--- config.mk ---
export PLATFORM = asap7
export DESIGN_NAME = camera_power_seq_flat
export DESIGN_NICKNAME = d
export VERILOG_FILES = /design/src/rtl/camera_power_seq_if.sv /design/src/rtl/camera_power_seq.sv /design/src/flat_wrapper.sv
export SDC_FILE = /design/constraint.sdc
export NUM_CORES = 1
export LEC_CHECK = 0
export ABC_AREA = 1
export BUFFER_PORTS_ARGS = -buffer_cell BUFx2_ASAP7_75t_R
export CORE_MARGIN = 1
export CORE_UTILIZATION = 50
export CORNER = TC
export CTS_CLUSTER_DIAMETER = 30
export DETAILED_ROUTE_END_ITERATION = 7
export PLACE_DENSITY = 0.7
export SETUP_SLACK_MARGIN = 10.0
export SYNTH_ARGS = -nofsm -noshare
export SYNTH_HDL_FRONTEND = slang
export SYNTH_SLANG_ARGS = --single-unit
--- constraint.sdc ---
# times in ps, capacitances in fF
create_clock -name clk_50M -period 618 [get_ports clk_50M]
set_clock_uncertainty 10 [all_clocks]
set_input_delay 92.7 -clock clk_50M [delete_from_list [all_inputs] [get_ports clk_50M]]
set_output_delay 92.7 -clock clk_50M [all_outputs]
set_load 0.5 [all_outputs]
--- src/rtl/camera_power_seq_if.sv ---
// Request, SCCB-status and sensor-control signals of the camera power sequencer.
// The sequencer's state is carried alongside for debug and checker binding.
interface camera_power_seq_if;
    logic       pwr_down_req;
    logic       wake_req;
    logic       sccb_busy;
    logic       camera_pwnd;
    logic       camera_rstn;
    logic       sccb_hold;
    logic       cam_on;
    logic       seq_done;
    logic       sccb_timeout;
    logic [2:0] seq_state;

    // Requests are levels sampled every clock; there is no ready/ack, the
    // sequencer reports acceptance through its outputs and seq_done.
    modport master (
        output pwr_down_req, wake_req, sccb_busy,
        input  camera_pwnd, camera_rstn, sccb_hold, cam_on, seq_done, sccb_timeout, seq_state
    );

    modport slave (
        input  pwr_down_req, wake_req, sccb_busy,
        output camera_pwnd, camera_rstn, sccb_hold, cam_on, seq_done, sccb_timeout, seq_state
    );
endinterface

--- src/rtl/camera_power_seq.sv ---
// Orderly camera sensor power-down / power-up sequencer: holds SCCB, waits for
// bus idle, then walks reset and power-down pins through timed phases.
module camera_power_seq #(
    parameter int T_QUIESCE    = 50000,
    parameter int T_RST        = 50000,
    parameter int T_PWDN       = 65536,
    parameter int SCCB_TIMEOUT = 250000
) (
    input logic              clk_50M,
    input logic              reset_n,
    camera_power_seq_if.slave bus
);
    typedef enum logic [2:0] {
        ACTIVE, WAIT_IDLE, QUIESCE, RST_LOW, OFF, WAKE_PWDN, WAKE_RST
    } state_t;

    localparam logic [19:0] Q_END  = 20'(T_QUIESCE - 1);
    localparam logic [19:0] R_END  = 20'(T_RST - 1);
    localparam logic [19:0] P_END  = 20'(T_PWDN - 1);
    localparam logic [19:0] TO_END = 20'(SCCB_TIMEOUT - 1);

    state_t      state;
    logic [19:0] cnt;
    logic [3:0]  outs;   // {pwnd, rstn, hold, cam_on}
    logic        done_q;
    logic        timeout_q;
    logic        wake_armed;
    logic        pd_armed;
    logic        wake_go;
    logic        pd_go;

    function automatic logic [3:0] outs_for(input state_t s);
        logic [3:0] o;
        case (s)
            ACTIVE:                       o = 4'b0101;
            WAIT_IDLE, QUIESCE, WAKE_RST: o = 4'b0110;
            RST_LOW, WAKE_PWDN:           o = 4'b0010;
            default:                      o = 4'b1010;
        endcase
        return o;
    endfunction

    // A request is only accepted after it has been seen low since it was last
    // accepted, so a level held high cannot restart a sequence on its own.
    assign wake_go = (state == OFF) && bus.wake_req && wake_armed;
    assign pd_go   = (state == ACTIVE) && bus.pwr_down_req && pd_armed;

    always_ff @(posedge clk_50M) begin
        if (!reset_n) begin
            state      <= OFF;
            cnt        <= '0;
            outs       <= outs_for(OFF);
            done_q     <= 1'b0;
            timeout_q  <= 1'b0;
            wake_armed <= 1'b1;
            pd_armed   <= 1'b1;
        end else begin
            done_q     <= 1'b0;
            cnt        <= cnt + 20'd1;
            wake_armed <= ~bus.wake_req | (wake_armed & ~wake_go);
            pd_armed   <= ~bus.pwr_down_req | (pd_armed & ~pd_go);
            case (state)
                ACTIVE: begin
                    cnt <= '0;
                    if (pd_go) begin
                        state     <= WAIT_IDLE;
                        outs      <= outs_for(WAIT_IDLE);
                        timeout_q <= 1'b0;
                    end
                end
                WAIT_IDLE: begin
                    // Idle takes priority over the timeout on the same cycle.
                    if (!bus.sccb_busy || cnt == TO_END) begin
                        state <= QUIESCE;
                        cnt   <= '0;
                        outs  <= outs_for(QUIESCE);
                        if (bus.sccb_busy) timeout_q <= 1'b1;
                    end
                end
                QUIESCE: begin
                    if (cnt == Q_END) begin
                        state <= RST_LOW;
                        cnt   <= '0;
                        outs  <= outs_for(RST_LOW);
                    end
                end
                RST_LOW: begin
                    if (cnt == R_END) begin
                        state  <= OFF;
                        cnt    <= '0;
                        outs   <= outs_for(OFF);
                        done_q <= 1'b1;
                    end
                end
                OFF: begin
                    cnt <= '0;
                    if (wake_go) begin
                        state <= WAKE_PWDN;
                        outs  <= outs_for(WAKE_PWDN);
                    end
                end
                WAKE_PWDN: begin
                    if (cnt == P_END) begin
                        state <= WAKE_RST;
                        cnt   <= '0;
                        outs  <= outs_for(WAKE_RST);
                    end
                end
                WAKE_RST: begin
                    if (cnt == R_END) begin
                        state  <= ACTIVE;
                        cnt    <= '0;
                        outs   <= outs_for(ACTIVE);
                        done_q <= 1'b1;
                    end
                end
                default: begin
                    state <= OFF;
                    cnt   <= '0;
                    outs  <= outs_for(OFF);
                end
            endcase
        end
    end

    assign {bus.camera_pwnd, bus.camera_rstn, bus.sccb_hold, bus.cam_on} = outs;
    assign bus.seq_done     = done_q;
    assign bus.sccb_timeout = timeout_q;
    assign bus.seq_state    = state;
endmodule

--- src/flat_wrapper.sv ---
// flat-port wrapper written by rule: the top's interface ports become plain ports
module camera_power_seq_flat 
#(
    parameter int T_QUIESCE    = 50000,
    parameter int T_RST        = 50000,
    parameter int T_PWDN       = 65536,
    parameter int SCCB_TIMEOUT = 250000
)
  (clk_50M, reset_n, bus_pwr_down_req, bus_wake_req, bus_sccb_busy, bus_camera_pwnd, bus_camera_rstn, bus_sccb_hold, bus_cam_on, bus_seq_done, bus_sccb_timeout, bus_seq_state);
  camera_power_seq_if bus_i ();
  input logic clk_50M;
  input logic reset_n;
  input wire logic [$bits(bus_i.pwr_down_req)-1:0] bus_pwr_down_req;
  input wire logic [$bits(bus_i.wake_req)-1:0] bus_wake_req;
  input wire logic [$bits(bus_i.sccb_busy)-1:0] bus_sccb_busy;
  output wire logic [$bits(bus_i.camera_pwnd)-1:0] bus_camera_pwnd;
  output wire logic [$bits(bus_i.camera_rstn)-1:0] bus_camera_rstn;
  output wire logic [$bits(bus_i.sccb_hold)-1:0] bus_sccb_hold;
  output wire logic [$bits(bus_i.cam_on)-1:0] bus_cam_on;
  output wire logic [$bits(bus_i.seq_done)-1:0] bus_seq_done;
  output wire logic [$bits(bus_i.sccb_timeout)-1:0] bus_sccb_timeout;
  output wire logic [$bits(bus_i.seq_state)-1:0] bus_seq_state;
  assign bus_i.pwr_down_req = bus_pwr_down_req;
  assign bus_i.wake_req = bus_wake_req;
  assign bus_i.sccb_busy = bus_sccb_busy;
  assign bus_camera_pwnd = bus_i.camera_pwnd;
  assign bus_camera_rstn = bus_i.camera_rstn;
  assign bus_sccb_hold = bus_i.sccb_hold;
  assign bus_cam_on = bus_i.cam_on;
  assign bus_seq_done = bus_i.seq_done;
  assign bus_sccb_timeout = bus_i.sccb_timeout;
  assign bus_seq_state = bus_i.seq_state;
  camera_power_seq #(.T_QUIESCE(T_QUIESCE), .T_RST(T_RST), .T_PWDN(T_PWDN), .SCCB_TIMEOUT(SCCB_TIMEOUT)) u_core (.clk_50M(clk_50M), .reset_n(reset_n), .bus(bus_i));
endmodule
==> results of run 1 <==
==> power by group <==
part           internal (mW)  switching (mW)  total [mW]
logic                 0.0232          0.0387      0.0619
clock network         0.0470          0.0228      0.0698
registers             0.0684         0.00589      0.0743
==> sequential cells by signal, indices dropped and copies added, names as in the netlist <==
signal / cells
u_core.pd_armed: 1
u_core.cnt: 20
u_core.bus.sccb_timeout: 1
u_core.bus.seq_done: 1
u_core.bus.seq_state: 3
u_core.outs: 4
u_core.wake_armed: 1
==> layout by cell type (no fill, tap or decap) <==
cell type and count:
AND2x2 16, AND3x1 5, AND3x4 8, AND4x1 1
AO21x1 6, AOI21x1 10, BUFx10 1, BUFx2 18
BUFx24 2, DFFHQNx1 31, INVx1 37, INVx2 1
INVx4 1, NAND2x1 28, NAND2x2 2, NAND3x1 4
NOR2x1 30, NOR2x2 5, NOR3x1 3, OA211x2 2
OA21x2 1, OAI21x1 11, OR2x2 1, OR3x1 6
XNOR2x2 2, XOR2x2 9
==> worst max-delay path by stage <==
| stage | end | start | slack (ps) | cells after the start |
|---|---|---|---|---|
| 2_1_floorplan | u_core.cnt[15]$_SDFF_PN0_ | u_core.cnt[0]$_SDFF_PN0_ | 290 | 10 |
| 3_3_place_gp | u_core.cnt[5]$_SDFF_PN0_ | u_core.cnt[0]$_SDFF_PN0_ | 257 | 9 |
| 3_5_place_dp | u_core.cnt[19]$_SDFF_PN0_ | u_core.cnt[0]$_SDFF_PN0_ | 250 | 10 |
| 4_1_cts | u_core.cnt[17]$_SDFF_PN0_ | u_core.cnt[0]$_SDFF_PN0_ | 249 | 9 |
| 5_1_grt | u_core.cnt[4]$_SDFF_PN0_ | u_core.cnt[0]$_SDFF_PN0_ | 231 | 9 |
| 6_report | u_core.cnt[4]$_SDFF_PN0_ | u_core.cnt[0]$_SDFF_PN0_ | 250 | 9 |
==> area by class of cell <==
type                            instances  share of cell area (%)
Clock buffer                            8                    4.62
Inverter                               39                    5.65
Multi-Input combinational cell        150                    52.7
Sequential cell                        31                    28.9
Tap cell                               54                    5.04
Timing Repair Buffer                   13                    3.03
==> logic make-up after synthesis <==
group	share of synthesized area (%)
buffers and inverters	8.66
XOR/XNOR	6.32
flip-flops	32.4
AND/OR/NAND/NOR	40.8
AO/OA/AOI/OAI	11.8
==> metrics by stage <==
stage	util [%]	cell area [um2]	worst slack [ps]	power (mW)	instances
6_report	57.9	31.2	250	0.206	295
2_1_floorplan	-	27.9	290	0.133	225
5_1_grt	57.9	31.2	231	0.212	295
3_3_place_gp	55.3	29.8	257	0.139	287
4_1_cts	57.9	31.2	249	0.207	295
3_5_place_dp	55.3	29.8	250	0.139	287
==> critical path, delay by kind of cell (launching register included) <==
family / cells / cell delay (ps)
flops: 1 / 79
simple gates: 8 / 234
compound gates: 1 / 25
==> layer usage <==
layer  share of wire, %  routed length [um]
M7                    0                   0
M6                    0                   0
M5                  2.4                   9
M4                  4.6                  17
M3                   53                 195
M2                   40                 147
==> synth_stat cells <==
master    instances  area [um2]
BUFx3             2       0.175
AND3x1            5       0.437
NOR2x2            5       0.729
BUFx12f           1       0.262
AOI21x1          10        1.17
BUFx2             1      0.0729
NAND2x1          28        2.45
BUFx6f            1       0.146
NAND2x2           2       0.292
AND2x2           16        1.40
OR2x2             1      0.0875
OA21x2            1       0.102
NOR3x1            3       0.481
INVx4             1      0.0875
INVx1            37        1.62
XNOR2x2           2       0.321
NAND3x1           4       0.642
OA211x2           2       0.233
AND4x1            1       0.102
AO21x1            6       0.525
NOR2x1           30        2.62
INVx2             1      0.0583
OR3x1             6       0.525
DFFHQNx1         31        9.04
AND3x4            8        1.63
OAI21x1          11        1.28
XOR2x2            9        1.44
==> results by stage, run 1 <==
Final layout:
- Compared with the post-synthesis result, the final layout area differs by 11.8%.
- Summing all multi-input logic gate instances after layout gives approximately 16 um2.
- In the final layout, the share of cells above drive strength 1 is 28.6%.
- After filler insertion, the fill cell instance count of the layout stands at 289.
- Across the whole layout, storage elements account for 9.04 um2.
- The number of antenna cells inserted is 0.
- After the last flow step, the layout net total stands at 245.

Global routing:
- The M3 usage in global routing is 12.1%.
- Entering global routing, the biggest net connects 21 pins.
- After global routing, the most crowded layer is M2.
- The M2 usage is about an eighth.
- Global routing used 1.99% of the available M4 tracks.
- The total congestion overflow after global routing is 0.
- The first global-routing pass estimated 669 um of wire.
- The overall track demand over capacity in global routing is 5.85%.
- The number of global-route vias before repair is 1645.

Critical path:
- The library cell appearing most often on the critical path is NOR2x2.
- The largest fanout of any net on the critical path is 20.
- The critical path goes through NOR2x2 > NAND2x2 > NOR2x2 > NAND2x2 > NOR2x1 > AOI21x1 > NOR2x2 > NOR2x2 > AND3x4.
- On the critical path, the stage with the largest delay is an instance of DFFHQNx1.
- On the worst path, the slowest cell contributes a delay of 79 ps.
- The classification of the worst setup path is flip-flop to flip-flop.
- The setup check on the worst reg-to-reg path leaves a slack of 250 ps.
- In this run the critical register-to-register path is captured at u_core.cnt[4]$_SDFF_PN0_.
- Data on the critical path is required at its endpoint by around 650 ps.
- The launch point of the worst reg-to-reg path is u_core.cnt[0]$_SDFF_PN0_.
- The startpoint class of the critical path is a flip-flop.
- At the worst endpoint, the arrival time is ~400 ps.
- The depth of the most critical reg-to-reg path is 9.
- The worst setup path is captured at a flip-flop.

CTS:
- The tree is rooted in a BUFx2.
- The total of hold buffers inserted after clock tree synthesis is 0.
- The post-cts resize count is 0.
- The tree built by TritonCTS fans out to 31 sinks.
- CTS built an H-tree with a depth of 2.
- The clock transition at the register clock pins on the worst setup and hold paths after CTS is around 34 ps.
- The post-CTS repair timing setup buffer count is 0.
- The CTS buffer count is 5.
- The worst-case clock buffer depth is 2.
- The clock latency on the worst-skew pair is ~52 ps.
- The clock tree from TritonCTS is done.

Pwr:
- The total power per unit cell area is 6590 nW/um2.
- Across the VDD grid, the largest voltage drop is 1.44 mV.
- For this design the static power due to leakage is 28.0 nW.

Placed design:
- The global placement routability congestion is 0.504.
- The count of buffers added on input and output ports is 13.
- The HPWL after detailed placement is 296 um.

Min path:
- For hold timing, the worst endpoint is u_core.outs[1]$_SDFFE_PN1P_.
- The min-delay analysis places its worst path in the category primary input to flip-flop.
- The number of cells on the worst hold path is 2.
- In this run the most critical hold path is launched from reset_n.

STA:
- Hold is met by 39.4 ps.
- The final max-slew violation count is 0.
- In the finished design, the share of the clock period the worst path needs comes to between 50% and 60%.
- The worst pin sits at a relative slew slack of 72.6%.
- For this run, the top clock speed supported by timing is 2.72 GHz.
- The slew at the pin with the worst max-slew slack is 87.7 ps.
- The number of hold violations in the final report is 0.
- The shortest clock period the worst path allows after layout is 368 ps.
- Setup repair after global routing left no endpoint under its margin.
- Setup violations remaining at the end of the flow were counted as 0.
- The aggregate negative setup slack is 0 ps.

Synthesis:
- Summing the sequential cell areas from Yosys gives 32.4% of the chip area.
- The cell count after synthesis came out at 225.
- The unique cell type count in the Yosys netlist is 27.
- After synthesis the cells add up to 27.9 um2.
- The average instance in the mapped netlist occupies 0.124 um2.
- After synthesis the netlist holds a flip-flop and latch count of 31.
- For this run, the number of Yosys warnings is 1.
- The number of nets in the synthesized netlist is 230.

Routing:
- Once detail routing completed, the nets flagged for antenna violations numbered 0.
- After detailed routing, the total wire length is 371 um.
- In the routed design, unresolved DRC markers number 0.
- For this run, the detailed router's first-pass iteration total came to 3.
- The DRC violation total after the first TritonRoute iteration is 47.
- The average vias per placed instance is between 5 and 6.
- After detailed routing, the average wire length per cell comes to 1.26 um.
- The overall via count from detail_route is approximately 1600.

Floorplanning:
- The area of the placeable core is 53.9 um2.
- The floorplan step set the die height to approximately 9.5 um.
- The effective utilization at floorplan is 51.8%.
- The die is between 9 and 10 um wide.
- Pin placement for this block handled 14 I/O pins.
- The placement row count is 27.
- The die area is around 90 um2.

Run status:
- The flow ran to the end, and the final reports show no timing, DRC or antenna violations.

Run:
- Across the run, the number of max-cap violations was 0.
(Power assumes the default switching activity.)
==> run 2, diff against run 1 <==
--- a/config.mk
+++ b/config.mk
@@ -5,7 +5,7 @@
 export SDC_FILE = /design/constraint.sdc
 export NUM_CORES = 1
 export LEC_CHECK = 0
-export ABC_AREA = 1
+export ABC_AREA = 0
 export BUFFER_PORTS_ARGS = -buffer_cell BUFx2_ASAP7_75t_R
 export CORE_MARGIN = 1
 export CORE_UTILIZATION = 50
==> constraint.sdc (replaced) <==
# times in ps, capacitances in fF
create_clock -name clk_50M -period 370 [get_ports clk_50M]
set_clock_uncertainty 10 [all_clocks]
set_input_delay 55.5 -clock clk_50M [delete_from_list [all_inputs] [get_ports clk_50M]]
set_output_delay 55.5 -clock clk_50M [all_outputs]
set_load 0.5 [all_outputs]
==> run 2 against run 1 <==
  * Sequential share of layout area up 3.8 points
  * Hold slack lost 18 ps
  * Sequential power is 57% higher
  * Largest cell class unchanged
  * Via count up 4.9%
==> results by stage, run 2 <==
Floorplanning:
- The chip height was 9.00 um (-5.0%).
- The die extent in x is 9.00 um (-5.0%).
- The area of the placeable core is 47.0 um2 (-13%).
- The count of boundary I/O pins is 14 (unchanged).
- The die area is 81.0 um2 (-9.7%).
- The effective utilization at floorplan is 52.1% (+0.33 points).
- The placement row count is 25 (-7.4%).

Synthesis:
- The top-area cell type share of the netlist area was 36.9% (+4.5 points).
- The async set-reset flop share out of synthesis is 0% (unchanged).
- The top cell type by total area after synthesis is DFFHQNx1.
- After synthesis, the cell types taking the most area are DFFHQNx1, AND3x1, OR3x1.
- The synthesized net count is 195 (-15%).
- The unique cell type count in the Yosys netlist was 28 (+3.7%).
- The synthesized flop and latch total is 31 (unchanged).
- The post-synthesis instance area came to 24.5 um2 (-12%).
- The warning count from the yosys run is 1 (unchanged).
- Ranked by instance count, the synthesized netlist is headed by DFFHQNx1, INVx1, AND3x1.
- The leading register cell type out of synthesis is DFFHQNx1.
- The post-synthesis sequential area ratio was 36.9% (+4.5 points).
- The synthesized instance count is 190 (-16%).
- The library cell with the highest instance count after synthesis is DFFHQNx1.
- The mean post-synth cell area was 0.129 um2 (+3.9%).

Final layout:
- The final layout net count is 216 (-12%).
- Leaving out fill and tap cells, the most frequent cell in the layout is DFFHQNx1.
- The register containing the most flip-flops in the final layout is u_core.cnt.
- In the layout the commonest cells are DFFHQNx1, INVx1, BUFx2.
- The share of post-route cells with drive strength above 1 is 34.9% (+6.3 points).
- The layout overhead on the synthesized area is 12.6%.
- The number of antenna cells inserted was 0 (unchanged).
- The flip-flop count of the largest register after layout came to 20 (unchanged).
- The end-of-flow core utilization is 58.7% (+0.73 points).

Critical path:
- The worst setup path is captured at a flip-flop.
- The largest fanout of any net on the critical path is 20 (unchanged).
- The arrival time at the worst endpoint is 384 ps (-15 ps).
- The critical path required time is 407 ps (-242 ps).
- The destination of the worst register-to-register timing path is u_core.cnt[7]$_SDFF_PN0_.
- The worst-case register-to-register setup slack is 23 ps (-227 ps).
- The startpoint class of the critical path is a flip-flop.
- The launch point of the worst reg-to-reg path is u_core.cnt[2]$_SDFF_PN0_.
- The classification of the worst setup path is flip-flop to flip-flop.
- The depth of the most critical reg-to-reg path is 6 (-3).

Pwr:
- The switching component of the power came to 79.9 uW (+19%).
- The relative contribution of sequential cells to total power is 44.4% (+8.3 points).
- The maximum vdd drop was 2.29 mV (+59%).
- The combinational group share of total power is 31.7% (+1.7 points).
- The reported leakage power came to 25.8 nW (-8.0%).
- The total power per unit cell area is 9600 nW/um2 (+46%).
- The proportion of total power due to net switching is 30.2% (-2.5 points).
- The share of power burned in the clock network came to 24.0% (-9.9 points).
- The cell internal power dissipation is 185 uW (+33%).

Routing:
- The DRC violation total after the first TritonRoute iteration is 20 (-57%).
- The post-detailed-route DRC marker count was 0 (unchanged).
- The average vias per placed instance was 6.54 (+18%).
- The amount of wire on M4 after detailed routing is 31 um (+82%).
- The overall via count from detail_route is 1713 (+4.9%).
- The wire length the detailed router placed on M2 is 161 um (+9.5%).
- The first-pass iteration count of the detailed router is 3 (unchanged).
- The remaining antenna violation count after routing is 0 (unchanged).
- The total wire length was 418 um (+13%).
- The average wire per standard cell is 1.60 um (+27%).
- The length of routed M3 wiring is 213 um (+9.2%).

CTS:
- The clock transition at the register clock pins on the worst setup and hold paths after CTS was 30 ps (-4 ps).
- The total of hold buffers inserted after clock tree synthesis is 0 (unchanged).
- The clock latency on the worst-skew pair was 50 ps (-2 ps).
- The clock tree from TritonCTS is done.
- The H-tree depth reported by CTS is 2 (unchanged).
- The cell sitting at the root of the clock tree is a BUFx2.
- The post-CTS repair timing setup buffer count is 0 (unchanged).
- The CTS buffer count is 5 (unchanged).
- The worst-case clock buffer depth came to 2 (unchanged).
- The post-cts resize count is 0 (unchanged).
- The number of clock sinks is 31 (unchanged).

Placed design:
- The HPWL after detailed placement is 319 um (+7.6%).
- The count of input and output buffers is 13 (unchanged).
- The global placement routability congestion is 0.516 (+2.4%).

Min path:
- The number of cells on the worst hold path was 2 (unchanged).
- The path class of the tightest hold or removal check is primary input to flip-flop.
- The startpoint identified for the worst hold timing path is reset_n.
- The end point of the worst hold path is u_core.outs[1]$_SDFFE_PN1P_.

STA:
- The final clock period utilization by the worst path is 93.9% (+34 points).
- The smallest hold slack is 20.9 ps (-18.5 ps).
- The fmax was 2.88 GHz (+6.0%).
- The final max-slew violation count is 0 (unchanged).
- The number of hold violations in the final report came to 0 (unchanged).
- Setup repair after global routing left no endpoint under its margin.
- The aggregate negative setup slack came to 0 ps (unchanged).
- The max-slew headroom at the worst pin is 73.0% (+0.45 points).
- The shortest clock period the worst path allows after layout is 347 ps (-21.0 ps).
- The count of final setup violators came to 0 (unchanged).
- The slew at the pin with the worst max-slew slack is 86.3 ps (-1.44 ps).

Run:
- The number of max-cap violations came to 0 (unchanged).

Global routing:
- The overall track demand over capacity in global routing came to 6.92% (+1.1 points).
- The total congestion overflow after global routing is 0 (unchanged).
- The wire length of the first global-routing pass is 716 um (+7.0%).
- The number of global-route vias before repair was 1642 (-0.18%).
- The largest net degree at the start of global routing is 21 (unchanged).

Run status:
- The run finished with clean final reports.
[run 2: cell types whose count changed after synthesis, moves of 5 or more]
cell / before / now
NOR2x1: 30 / 5
NAND2x1: 28 / 10
AND3x1: 5 / 19
INVx1: 37 / 23
AOI21x1: 10 / 1
OR3x1: 6 / 15
AND3x4: 8 / 0
OA211x2: 2 / 9
BUFx2: 1 / 7
NOR2x2: 5 / 0
OR4x1: 0 / 5
[run 2: worst max path at each step]
stage / endpoint / slack, ps / from
after detailed placement: u_core.cnt[15]$_SDFF_PN0_ / 34 / u_core.cnt[2]$_SDFF_PN0_
final: u_core.cnt[7]$_SDFF_PN0_ / 23 / u_core.cnt[2]$_SDFF_PN0_
after global placement: u_core.cnt[15]$_SDFF_PN0_ / 36 / u_core.cnt[2]$_SDFF_PN0_
after global routing: u_core.cnt[7]$_SDFF_PN0_ / 14 / u_core.cnt[2]$_SDFF_PN0_
after floorplan: u_core.cnt[15]$_SDFF_PN0_ / 31 / u_core.cnt[1]$_SDFF_PN0_
after CTS: u_core.cnt[15]$_SDFF_PN0_ / 27 / u_core.cnt[2]$_SDFF_PN0_
[run 2: layer usage]
metal  vias up  global-route usage (%)  part of all wire [%]
M1         700                       -                     -
M2         907                    14.8                    39
M3          88                    14.6                    51
M4          18                    2.40                   7.4
M5           0                    1.74                   2.6
M6           0                       0                     0
M7           -                       0                     0
[run 2: final cells by class]
type | instances | area [um2]
Fill cell | 243 | 19.4
Multi-Input combinational cell | 125 | 13.4
Sequential cell | 31 | 9.04
Timing Repair Buffer | 25 | 2.00
Tap cell | 50 | 1.46
Inverter | 23 | 1.01
Clock buffer | 8 | 0.714
[run 2: worst max-delay path, cell delays in order, from the launching register on]
cell and delay (ps):
DFFHQNx1 71, OR4x1 50, OR3x1 49, OA31x2 32, OR3x1 35, AND4x2 40
OA211x2 51
[run 2: stage by stage]
stage                     std cells  setup WS (ps)  total power [mW]  area (um2)
after CTS                       262           27.3             0.265        27.6
after global placement          254           35.9             0.204        26.9
after global routing            262           14.3             0.273        27.6
after detailed placement        254           33.7             0.205        26.9
after floorplan                 190           30.9             0.191        24.5
final                           262           22.7             0.265        27.6
[run 2: cells by family (layout without fill, tap and decap cells)]
| family | after synthesis | after routing | share of synthesized area [%] |
|---|---|---|---|
| XOR/XNOR | 8 | 8 | 5.23 |
| flip-flops | 31 | 31 | 36.9 |
| AND/OR/NAND/NOR | 83 | 83 | 32.1 |
| buffers and inverters | 34 | 56 | 8.57 |
| AO/OA/AOI/OAI | 34 | 34 | 17.2 |
[run 2: power groups by stage]
stage / sequential (mW) / combinational [mW] / clock, mW
after floorplan: 0.120 / 0.0715 / 0
after global placement: 0.122 / 0.0825 / 0
after CTS: 0.117 / 0.0836 / 0.0639
final: 0.117 / 0.0838 / 0.0635
after global routing: 0.118 / 0.0874 / 0.0673
after detailed placement: 0.122 / 0.0833 / 0
==> run 3, diff against run 2 <==
--- a/config.mk
+++ b/config.mk
@@ -5,12 +5,13 @@
 export SDC_FILE = /design/constraint.sdc
 export NUM_CORES = 1
 export LEC_CHECK = 0
-export ABC_AREA = 0
+export ABC_AREA = 1
 export BUFFER_PORTS_ARGS = -buffer_cell BUFx2_ASAP7_75t_R
 export CORE_MARGIN = 1
 export CORE_UTILIZATION = 50
 export CORNER = TC
 export CTS_CLUSTER_DIAMETER = 30
+export CTS_CLUSTER_SIZE = 10
 export DETAILED_ROUTE_END_ITERATION = 7
 export PLACE_DENSITY = 0.7
 export SETUP_SLACK_MARGIN = 10.0
==> run 3 against run 2 <==
  * Power up 14%
  * First-iteration DRC count down 75%
  * Cell area up 13%
  * Critical path depth up 3
  * Global-route usage down 0.99 points
  * Final cell count up 15%
  * Non-clock buffer count down 6
==> results by stage, run 3 (synthesized netlist as in run 1, its figures left out) <==
Run status:
- The flow ran to the end, and the final reports show no timing, DRC or antenna violations.

Critical path:
- The arrival time at the worst endpoint is 367 ps (-17 ps).
- The worst-case register-to-register setup slack is 33 ps (+10 ps).
- The type of element capturing the critical path is a flip-flop.
- By startpoint and endpoint, the worst setup path is classified as flip-flop to flip-flop.
- The worst setup path is launched from a flip-flop.
- The critical path required time is 400 ps (-7 ps).
- The largest fanout of any net on the critical path is 10 (-50%).

CTS:
- The worst-case clock buffer depth is 2 (unchanged).
- The clock transition at the register clock pins on the worst setup and hold paths after CTS was 32 ps (+2 ps).
- The CTS buffer count is 5 (unchanged).
- TritonCTS built the clock tree.
- The total of hold buffers inserted after clock tree synthesis was 0 (unchanged).
- The number of clock sinks came to 31 (unchanged).
- The buffer type at the clock tree root is BUFx2.
- The post-cts resize count was 0 (unchanged).
- The H-tree depth reported by CTS is 2 (unchanged).
- The clock latency on the worst-skew pair was 52 ps (about the same).
- The post-CTS repair timing setup buffer count is 0 (unchanged).

Floorplanning:
- The effective utilization at floorplan came to 51.8% (-0.33 points).
- The chip height is 9.47 um (+5.3%).
- The die extent in x came to 9.47 um (+5.3%).
- The area of the placeable core is 53.9 um2 (+15%).
- The count of boundary I/O pins is 14 (unchanged).
- The die area is 89.8 um2 (+11%).
- The placement row count is 27 (+8.0%).

STA:
- The final clock period utilization by the worst path is 91.2% (-2.7 points).
- The max-slew headroom at the worst pin was 73.4% (+0.39 points).
- The aggregate negative setup slack is 0 ps (unchanged).
- The shortest clock period the worst path allows after layout came to 337 ps (-9.99 ps).
- The smallest hold slack is 2.61 ps (-18.3 ps).
- The slew at the pin with the worst max-slew slack is 85.0 ps (-1.25 ps).
- The count of final setup violators is 0 (unchanged).
- The final critical-path setup slack is 32.7 ps (+9.99 ps).
- Setup repair after global routing left no endpoint under its margin.
- The number of hold violations in the final report is 0 (unchanged).
- The final max-slew violation count is 0 (unchanged).
- The fmax is 2.96 GHz (+3.0%).

Placed design:
- The HPWL after detailed placement is 304 um (-4.6%).
- The number of instances in the placed design came to 293 (+15%).
- The pre-CTS worst setup slack is 20.1 ps (-13.6 ps).
- The count of input and output buffers came to 13 (unchanged).
- The total cell area at the placement stage is 30.3 um2 (+13%).
- The global placement routability congestion was 0.511 (-0.89%).

Routing:
- The first-pass iteration count of the detailed router came to 2 (-1).
- The DRC violation total after the first TritonRoute iteration is 5 (-75%).
- The average wire per standard cell is 1.29 um (-19%).
- The average vias per placed instance was 5.51 (-16%).
- The overall via count from detail_route came to 1665 (-2.8%).
- The remaining antenna violation count after routing is 0 (unchanged).
- The post-detailed-route DRC marker count is 0 (unchanged).
- The total wire length came to 390 um (-6.7%).

Final layout:
- The non-filler instance count after layout came to 302 (+15%).
- The number of antenna cells inserted is 0 (unchanged).
- The top cell types in the final layout, fill and taps aside, are INVx1, NOR2x1, DFFHQNx1.
- The most common cell after layout, fill and taps aside is INVx1.
- The register containing the most flip-flops in the final layout is u_core.cnt.
- The fill cell total of the finished layout is 294 (+21%).
- The final layout net count is 252 (+17%).
- The register area is 9.04 um2 (unchanged).
- The area of the multi-input gates is 16.6 um2 (+24%).
- The flip-flop count of the largest register after layout was 20 (unchanged).
- The share of post-route cells with drive strength above 1 is 30.2% (-4.7 points).
- The layout overhead on the synthesized area is 11.6%.
- The cell area after layout is 31.2 um2 (+13%).
- The end-of-flow core utilization is 57.8% (-0.87 points).

Global routing:
- The wire length of the first global-routing pass is 669 um (-6.6%).
- The total congestion overflow after global routing is 0 (unchanged).
- The number of global-route vias before repair is 1627 (-0.91%).
- The overall track demand over capacity in global routing is 5.93% (-0.99 points).
- The largest net degree at the start of global routing is 21 (unchanged).

Run:
- The number of max-cap violations is 0 (unchanged).

Pwr:
- The power after layout is 301 uW (+14%).
- The total power per unit cell area was 9670 nW/um2 (+0.76%).
- The maximum vdd drop was 2.07 mV (-9.6%).
- The reported leakage power came to 27.9 nW (+8.4%).

Min path:
- In this run the worst hold path is classified as primary input to flip-flop.
==> run 3: cell count changes in the layout (fill, tap and decap cells not counted), sizes merged, moves of 5 or more <==
cell,delta
NOR2,+31
NAND2,+20
INV,+17
AOI21,+9
OR3,-9
BUF,-7
OA211,-7
AND3,-6
OR4,-5
==> run 3: critical path: stages (launching register included) <==
cell,delay [ps]
DFFHQNx1,77
NOR2x2,19
NAND2x2,32
NOR2x2,24
NAND2x2,21
NOR2x1,20
AOI21x1,25
NOR2x2,24
NOR2x1,40
AND2x2,32
==> run 3: cell type report <==
| cell class | count | area share (%) |
|---|---|---|
| multi-input cells | 151 | 53.1 |
| flip-flops and latches | 31 | 29.0 |
| inverters | 39 | 5.66 |
| well taps | 54 | 5.05 |
| repair buffers | 19 | 4.72 |
| clock buffers | 7 | 2.20 |
| clock inverters | 1 | 0.234 |
==> run 3: path summary, 6_finish.rpt <==
| check | cells after the start | start | end |
|---|---|---|---|
| worst max-delay path | 9 | u_core.cnt[1]$_SDFF_PN0_ | u_core.cnt[7]$_SDFF_PN0_ |
| worst min register to register | 3 | u_core.outs[0]$_SDFFE_PN0P_ | u_core.outs[0]$_SDFFE_PN0P_ |
| worst min-delay path | 2 | reset_n | u_core.outs[1]$_SDFFE_PN1P_ |
| worst max register to register | 9 | u_core.cnt[1]$_SDFF_PN0_ | u_core.cnt[7]$_SDFF_PN0_ |
==> run 3: layer usage <==
metal | track usage [%] | routed length [um] | vias to the layer above
M1 | - | - | 735
M4 | 2.04 | 17 | 15
M7 | 0 | 0 | -
M2 | 11.8 | 156 | 883
M5 | 2.46 | 13 | 0
M3 | 12.5 | 203 | 32
M6 | 0 | 0 | 0
==> run 3: where the power goes <==
group          switching, mW  leakage, nW  internal, mW
combinational         0.0720         20.3        0.0435
sequential           0.00544         6.78         0.114
clock                 0.0353        0.861        0.0310
